[src/rtl/alu3_bcd_pkg.sv]
// Shared constants for the 3-bit BCD ALU: operation selects and output codes.
package alu3_bcd_pkg;

  localparam logic [1:0] MODE_ADD = 2'd0;
  localparam logic [1:0] MODE_SUB = 2'd1;
  localparam logic [1:0] MODE_MUL = 2'd2;
  localparam logic [1:0] MODE_DIV = 2'd3;

  // Tens-nibble marker for a negative subtract result.
  localparam logic [3:0] BCD_MINUS = 4'hF;
  // Full-byte marker for divide by zero.
  localparam logic [7:0] DIV0_CODE = 8'hEE;

endpackage

[src/rtl/alu3_bcd_bin6_to_bcd.sv]
// 6-bit binary (0..63) to two packed BCD digits using shift-add-3.
module bin6_to_bcd (
  input  logic [5:0] bin,
  output logic [7:0] bcd
);

  logic [13:0] scratch;

  // Double dabble: correct each BCD column before every shift.
  always_comb begin
    scratch = {8'd0, bin};
    for (int i = 0; i < 6; i++) begin
      if (scratch[9:6] >= 4'd5)   scratch[9:6]   = scratch[9:6] + 4'd3;
      if (scratch[13:10] >= 4'd5) scratch[13:10] = scratch[13:10] + 4'd3;
      scratch = scratch << 1;
    end
    bcd = scratch[13:6];
  end

endmodule

[src/rtl/alu3_bcd.sv]
// Registered 3-bit ALU (add/sub/mul/div) with a packed two-digit BCD result.
module alu3_bcd
  import alu3_bcd_pkg::*;
(
  input  logic       clk,
  input  logic       reset,
  input  logic [2:0] left,
  input  logic [2:0] right,
  input  logic [1:0] mode,
  output logic [7:0] data
);

  logic [3:0] sum;
  logic       neg;
  logic [2:0] mag;
  logic [5:0] prod;
  logic [5:0] conv_in;
  logic [7:0] conv_out;
  logic [3:0] quo;
  logic [2:0] rem;
  logic [7:0] next_data;

  assign sum  = {1'b0, left} + {1'b0, right};
  assign neg  = left < right;
  assign mag  = neg ? (right - left) : (left - right);
  assign prod = {3'b000, left} * {3'b000, right};

  // One shared converter; the mode picks which binary value it sees.
  always_comb begin
    case (mode)
      MODE_ADD: conv_in = {2'b00, sum};
      MODE_SUB: conv_in = {3'b000, mag};
      MODE_MUL: conv_in = prod;
      default:  conv_in = 6'd0;
    endcase
  end

  bin6_to_bcd u_bin6_to_bcd (
    .bin (conv_in),
    .bcd (conv_out)
  );

  // Divide by repeated subtraction; seven steps cover the worst case 7/1.
  always_comb begin
    rem = left;
    quo = 4'd0;
    for (int i = 0; i < 7; i++) begin
      if (right != 3'd0 && rem >= right) begin
        rem = rem - right;
        quo = quo + 4'd1;
      end
    end
  end

  // Result mux including the minus and divide-by-zero codes.
  always_comb begin
    case (mode)
      MODE_SUB: next_data = neg ? {BCD_MINUS, conv_out[3:0]} : conv_out;
      MODE_DIV: next_data = (right == 3'd0) ? DIV0_CODE : {quo, 1'b0, rem};
      default:  next_data = conv_out;
    endcase
  end

  // Output register; reset clears it immediately.
  always_ff @(posedge clk or posedge reset) begin
    if (reset) data <= 8'h00;
    else       data <= next_data;
  end

endmodule

[config.mk]
export PLATFORM = asap7
export DESIGN_NAME = alu3_bcd
export DESIGN_NICKNAME = d
export VERILOG_FILES = /design/src/rtl/alu3_bcd_pkg.sv /design/src/rtl/alu3_bcd_bin6_to_bcd.sv /design/src/rtl/alu3_bcd.sv
export SDC_FILE = /design/constraint.sdc
export NUM_CORES = 1
export LEC_CHECK = 0
export ABC_AREA = 1
export ABC_CLOCK_PERIOD_IN_PS = 1225
export BUFFER_PORTS_ARGS = -buffer_cell BUFx4_ASAP7_75t_R
export CORE_MARGIN = 3
export CORE_UTILIZATION = 50
export CORNER = BC
export CTS_CLUSTER_SIZE = 8
export DETAILED_ROUTE_END_ITERATION = 12
export GPL_TIMING_DRIVEN = 0
export PLACE_DENSITY = 0.71
export SKIP_LAST_GASP = 1
export SLEW_MARGIN = 10
export SYNTH_ARGS = -nofsm -noshare
export SYNTH_HDL_FRONTEND = slang
export SYNTH_HIERARCHICAL = 1
export SYNTH_MINIMUM_KEEP_SIZE = 0
export SYNTH_SLANG_ARGS = --single-unit
[constraint.sdc]
# times in ps, capacitances in fF
create_clock -name clk -period 1225 [get_ports clk]
set_input_delay 61.25 -clock clk [delete_from_list [all_inputs] [get_ports clk]]
set_output_delay 61.25 -clock clk [all_outputs]
set_load 1 [all_outputs]
==> results_dict.tcl, run 1 <==
set metrics [dict create \
    outcome "finished, final reports clean" \
    vdd_drop_max_v 0.0003036 \
    drt-total-wl_microns 475 \
    critPathCaptureType "flop" \
    synth-simple-area-share_pct 33.24 \
    hold_path.class "input port to async pin" \
    syn_avg_cell_area_sq_um 0.1093 \
    rows 26 \
    gp_congestion 0.4978 \
    gr-total-overflow 0 \
    ys_top_cells_by_area "DFFASRHQNx1 11%, OAI21x1 9.5%, NAND2x1 8.8%" \
    cts_resized 0 \
    cp_cell_sequence "BUFx4 -> BUFx6f -> NOR2x1 -> OAI21x1 -> AOI21x1 -> NAND2x1 -> NOR2x1 -> NOR2x1 -> FAx1 -> AO21x2 -> INVx2 -> OAI21x1 -> NAND2x1 -> INVx1 -> FAx1 -> NAND2x1 -> AOI21x1 -> NOR2x1 -> OAI21x1 -> AO21x1 -> NAND2x1 -> OA22x2" \
    required_ps 1238 \
    antenna_cells 0 \
    crit_end "data[5]$_DFF_PP0_" \
    h-tree-depth 1 \
    largest_reg_flops 8 \
    layout.nets 290 \
    synth_xor_area_share_pct 6.020 \
    dieArea_sq_um 177.7 \
    layout_commonest_cell "INVx1" \
    syn2layout_area_growth_pct 13.66 \
    grt_max_degree 11 \
    synth-compound-area-share_pct 30.80 \
    power.density_nw_per_um2 2323 \
    drtIter0Drc 36 \
    crit_path_max_fanout 10 \
    hold_buffers 0 \
    wl_m2_microns 192 \
    cp-start-kind "input port" \
    hpwl_microns 430.7 \
    start_util_pct 52.54 \
    finalSetupViolCount 0 \
    m4_length_microns 38 \
    whs_ps 47.99 \
    cp.arrival_ps 498 \
    ys_seq_area_share_pct 11.28 \
    die-height_microns 13.33 \
    setup_ws_ps 739.6 \
    worst-setup-path-type "input port to flop" \
    cts_tree "done" \
    synthAdderAreaFrac_pct 5.043 \
    place_ws_ps 714.1 \
    dr.pass1.iters 2 \
    detail-route-antenna-nets 0 \
    grt_usage_pct 3.425 \
    drc 0 \
    synthDistinctLibCells 38 \
    critPathMaxStageDelay_ps 50 \
    die_w_microns 13.33 \
    portBuffers 16 \
    io_pins 18 \
    wl_m3_microns 233 \
    utilization_pct 59.72 \
    slew_violations 0 \
    worstMarginPinSlew_ps 72.03 \
    top_register "data" \
    cp-startpoint "right[1]" \
    yosysWarningCount 33 \
    crit_slowest_cell "FAx1" \
    setup-tns-final_ps 0 \
    cts_sinks 8 \
    grt_pass1_wl_microns 825 \
    maxSlewHeadroom_pct 77.49 \
    vias 1890 \
    syn_area_sq_um 26.89 \
    p_leak_uw 0.01807 \
    synth_comb_area_leader "simple AND/OR/NAND/NOR gates" \
    n_fill_cell 311 \
    cts_buffers 3 \
    rsz0062_at_grt "no" \
    netlist.area_leader.share_pct 11.28 \
    vias_per_cell 5.833 \
    fp.coreArea_sq_um 51.18 \
    synthesis.instances 246 \
    post-route-period-util_pct 39.63 \
    cts_max_path_buffers 2 \
    post-route-min-period_ps 485.4 \
    cts_setup_buffers 0 \
    synth-seq-cells 8 \
    clk_pin_slew_ps 10 \
    fmax_ghz 2.060 \
    finalHoldViolations 0 \
    maxCapViolations 0 \
    biggestRegsByFlops "data (8)" \
    cts_root_buf "BUFx2" \
    synth_largest_area_cell "DFFASRHQNx1" \
    grt_pass1_vias 1874 \
    avgRoutedWirePerCell_microns 1.466 \
    layout_common_cells "40 x INVx1, 27 x NOR2x1, 27 x NAND2x1" \
    drive_above_1_share_pct 29.04 \
]
per-layer routing:
| layer | up-vias | GRT usage, % | share of wire [%] |
|---|---|---|---|
| M7 | - | 0 | 0 |
| M6 | 0 | 0 | 0 |
| M5 | 2 | 0.7656 | 2.1 |
| M4 | 12 | 1.153 | 8.0 |
| M3 | 47 | 6.828 | 49 |
| M2 | 1018 | 7.726 | 40 |
| M1 | 811 | - | - |
worst min-delay path by stage:
stage	startpoint	end	slack, ps	cells after the start
after floorplan	reset	data[0]$_DFF_PP0_	59	1
after global routing	reset	data[6]$_DFF_PP0_	48	2
final	reset	data[7]$_DFF_PP0_	48	2
after detailed placement	reset	data[5]$_DFF_PP0_	76	2
after CTS	reset	data[5]$_DFF_PP0_	48	2
after global placement	reset	data[5]$_DFF_PP0_	76	2
where the power goes:
part | internal (uW) | leakage, uW | switching, uW
clock | 3.26 | 0.000130 | 2.92
sequential | 10.3 | 0.000930 | 0.453
combinational | 22.7 | 0.0170 | 31.3
total | 36.3 | 0.0181 | 34.7
kinds of logic after synthesis:
kind of cell	after synthesis
AND/OR/NAND/NOR	90
AO/OA/AOI/OAI	71
buffers and inverters	58
XOR/XNOR	10
flip-flops	8
adder cells (fa/ha/maj)	7
other	2
worst max-delay path, delay by kind of cell:
| kind | cells | cell delay [ps] |
|---|---|---|
| AO/OA/AOI/OAI | 8 | 146 |
| AND/OR/NAND/NOR | 8 | 134 |
| buffers and inverters | 4 | 74 |
| adder cells (fa/ha/maj) | 2 | 74 |
area by class of cell:
class / count / area (sq um) / share of cell area, %
flip-flops and latches: 8 / 3.033 / 9.924
inverters: 48 / 2.333 / 7.634
plain buffers: 10 / 1.239 / 4.055
repair buffers: 16 / 1.633 / 5.344
clock buffers: 3 / 0.2187 / 0.7156
well taps: 52 / 1.516 / 4.962
multi-input cells: 178 / 20.19 / 66.08
tie cells: 9 / 0.3937 / 1.288
through the flow:
step / power [uW] / instance area [sq um] / std cells
finish: 70.98 / 30.56 / 324
global route: 74.55 / 30.56 / 324
CTS: 71.46 / 30.56 / 324
detailed placement: 65.34 / 30.34 / 321
global placement: 64.93 / 30.34 / 321
floorplan: 57.08 / 27.19 / 253
synth_stat cells (all sizes together):
cell type	count
NOR3	2
AO22	1
BUF	10
FA	6
AND2	12
OR3	1
AO221	2
XNOR2	1
OAI22	1
NOR2	32
OA22	3
AND4	1
OR2	1
TIEHI	1
AND3	6
AO21	13
DFFASRHQN	8
AOI22	2
NAND3	6
OAI21	22
XOR2	9
MAJ	1
AOI211	3
OA21	6
AOI21	18
NAND2	29
TIELO	1
INV	48
Power figures use the tool's default switching activity.
==> inputs of run 2 (changes only) <==
- ABC_CLOCK_PERIOD_IN_PS: 1225 -> 410
- PLACE_DENSITY: 0.71 -> 0.73
- clock period: 1225 -> 410 ps (I/O delays scaled with it)
==> results_dict.tcl, run 2 (same netlist as run 1, synthesis figures left out) <==
set metrics [dict create \
    outcome "finished, final reports clean" \
    required_ps 423 \
    gr-total-overflow 0 \
    drt-total-wl_microns 507 \
    fmax_ghz 2.514 \
    cts_tree "done" \
    dr.pass1.iters 2 \
    die-height_microns 13.33 \
    hpwl_microns 429.2 \
    drive_above_1_share_pct 34.60 \
    die_w_microns 13.33 \
    slew_violations 0 \
    drtIter0Drc 22 \
    grt_usage_pct 3.402 \
    p_leak_uw 0.02003 \
    finalHoldViolations 0 \
    worst-setup-path-type "input port to flop" \
    biggestRegsByFlops "data (8)" \
    post-route-period-util_pct 97.02 \
    start_util_pct 52.54 \
    portBuffers 16 \
    finalPower_uw 230.2 \
    m4_length_microns 52 \
    power.density_nw_per_um2 7079 \
    cp.arrival_ps 410 \
    syn2layout_area_growth_pct 20.93 \
    cts_sinks 8 \
    gp_congestion 0.4971 \
    rows 26 \
    post_dp_cell_area_sq_um 30.34 \
    wl_m2_microns 181 \
    crit_slowest_cell "OR3x2" \
    detail-route-antenna-nets 0 \
    fp.coreArea_sq_um 51.18 \
    avgRoutedWirePerCell_microns 1.487 \
    layout_commonest_cell "INVx1" \
    worstMarginPinSlew_ps 72.18 \
    cts_max_path_buffers 2 \
    drc 0 \
    top_register "data" \
    utilization_pct 63.53 \
    vias 1974 \
    grt_max_degree 11 \
    cp-start-kind "input port" \
    maxSlewHeadroom_pct 77.45 \
    vias_per_cell 5.789 \
    grt_pass1_vias 1841 \
    post-route-min-period_ps 397.8 \
    largest_reg_flops 8 \
    n_fill_cell 294 \
    place_ws_ps -55.80 \
    cp_cell_sequence "BUFx4 -> BUFx12f -> OR3x2 -> BUFx6f -> NAND3x1 -> NAND2x1 -> NOR2x1 -> FAx1 -> AO21x2 -> INVx2 -> NOR2x2 -> NAND2x2 -> AOI21x1 -> FAx1 -> BUFx3 -> NOR2x1 -> OAI21x1 -> NAND2x1 -> OAI21x1 -> AO21x1 -> NAND2x1 -> OA22x2" \
    crit_path_max_fanout 10 \
    grt_pass1_wl_microns 823 \
    clk_pin_slew_ps 10 \
    critPathCaptureType "flop" \
    cts_root_buf "BUFx2" \
    wl_m3_microns 262 \
    io_pins 18 \
    vdd_drop_max_v 0.001018 \
    critPathMaxStageDelay_ps 32 \
    h-tree-depth 1 \
    whs_ps 6.980 \
    setup_ws_ps 12.20 \
    finalSetupViolCount 0 \
    layout.nets 307 \
    maxCapViolations 0 \
    dieArea_sq_um 177.7 \
    path_common_cell "NAND2x1" \
    cts_buffers 3 \
    finalInstanceArea_sq_um 32.51 \
    hold_path.class "input port to async pin" \
    hold_buffers 0 \
    layout_common_cells "39 x INVx1, 27 x NOR2x1, 26 x NAND2x1" \
    antenna_cells 0 \
]
run 2: worst max-delay path: cells and delay by family:
family                     cells  cell delay, ps
AOI/OAI and AO/OA              6             106
buffers and inverters          5              93
and+or+nand+nor                9             130
adders and majority gates      2              51
run 2: what timing repair did:
action / 4_1_cts / 5_1_grt
endpoints found under the setup margin: 4 / 4
resized for setup: 4 / 4
pin swaps: 5 / 6
setup buffers: 5 / 12
cloned: 0 / 0
hold endpoints to repair: 0 / 0
run 2: layout make-up:
cell class	count	area [sq um]	share of cell area, %
Multi-Input combinational cell	178	20.40	62.74
Timing Repair Buffer	33	3.178	9.776
Sequential cell	8	3.033	9.327
Inverter	48	2.347	7.220
Tap cell	52	1.516	4.664
Buffer	10	1.429	4.395
Tie cell	9	0.3937	1.211
Clock buffer	3	0.2187	0.6726
run 2: worst paths after layout:
kind	start	slack, ps	endpoint	cells after the start
setup / recovery	right[1]	12	data[5]$_DFF_PP0_	22
hold / removal	reset	7	data[3]$_DFF_PP0_	2
max in group asynchronous	reset	394	data[5]$_DFF_PP0_	2
min in group clk	mode[0]	34	data[4]$_DFF_PP0_	4
run 2: report_power, final:
part,leakage (uW),switching [uW],internal (uW),total (uW)
clock,0.000130,8.61,9.74,18.3
sequential,0.000930,1.45,30.9,32.3
combinational,0.0190,99.1,80.4,179
total,0.0200,109,121,230
run 2: per-layer routing:
metal,track usage (%),part of all wire (%),vias up
M7,0,0,-
M6,0,0,0
M1,-,-,845
M2,7.400,36,1044
M4,1.330,10,11
M5,0.7206,2.0,0
M3,6.912,52,74
run 2: through the flow:
step	TNS (ps)	std cells
after floorplan	0	253
after global placement	-189.9	321
after detailed placement	-211.2	321
after CTS	0	329
after global routing	-2.456	341
final	0	341
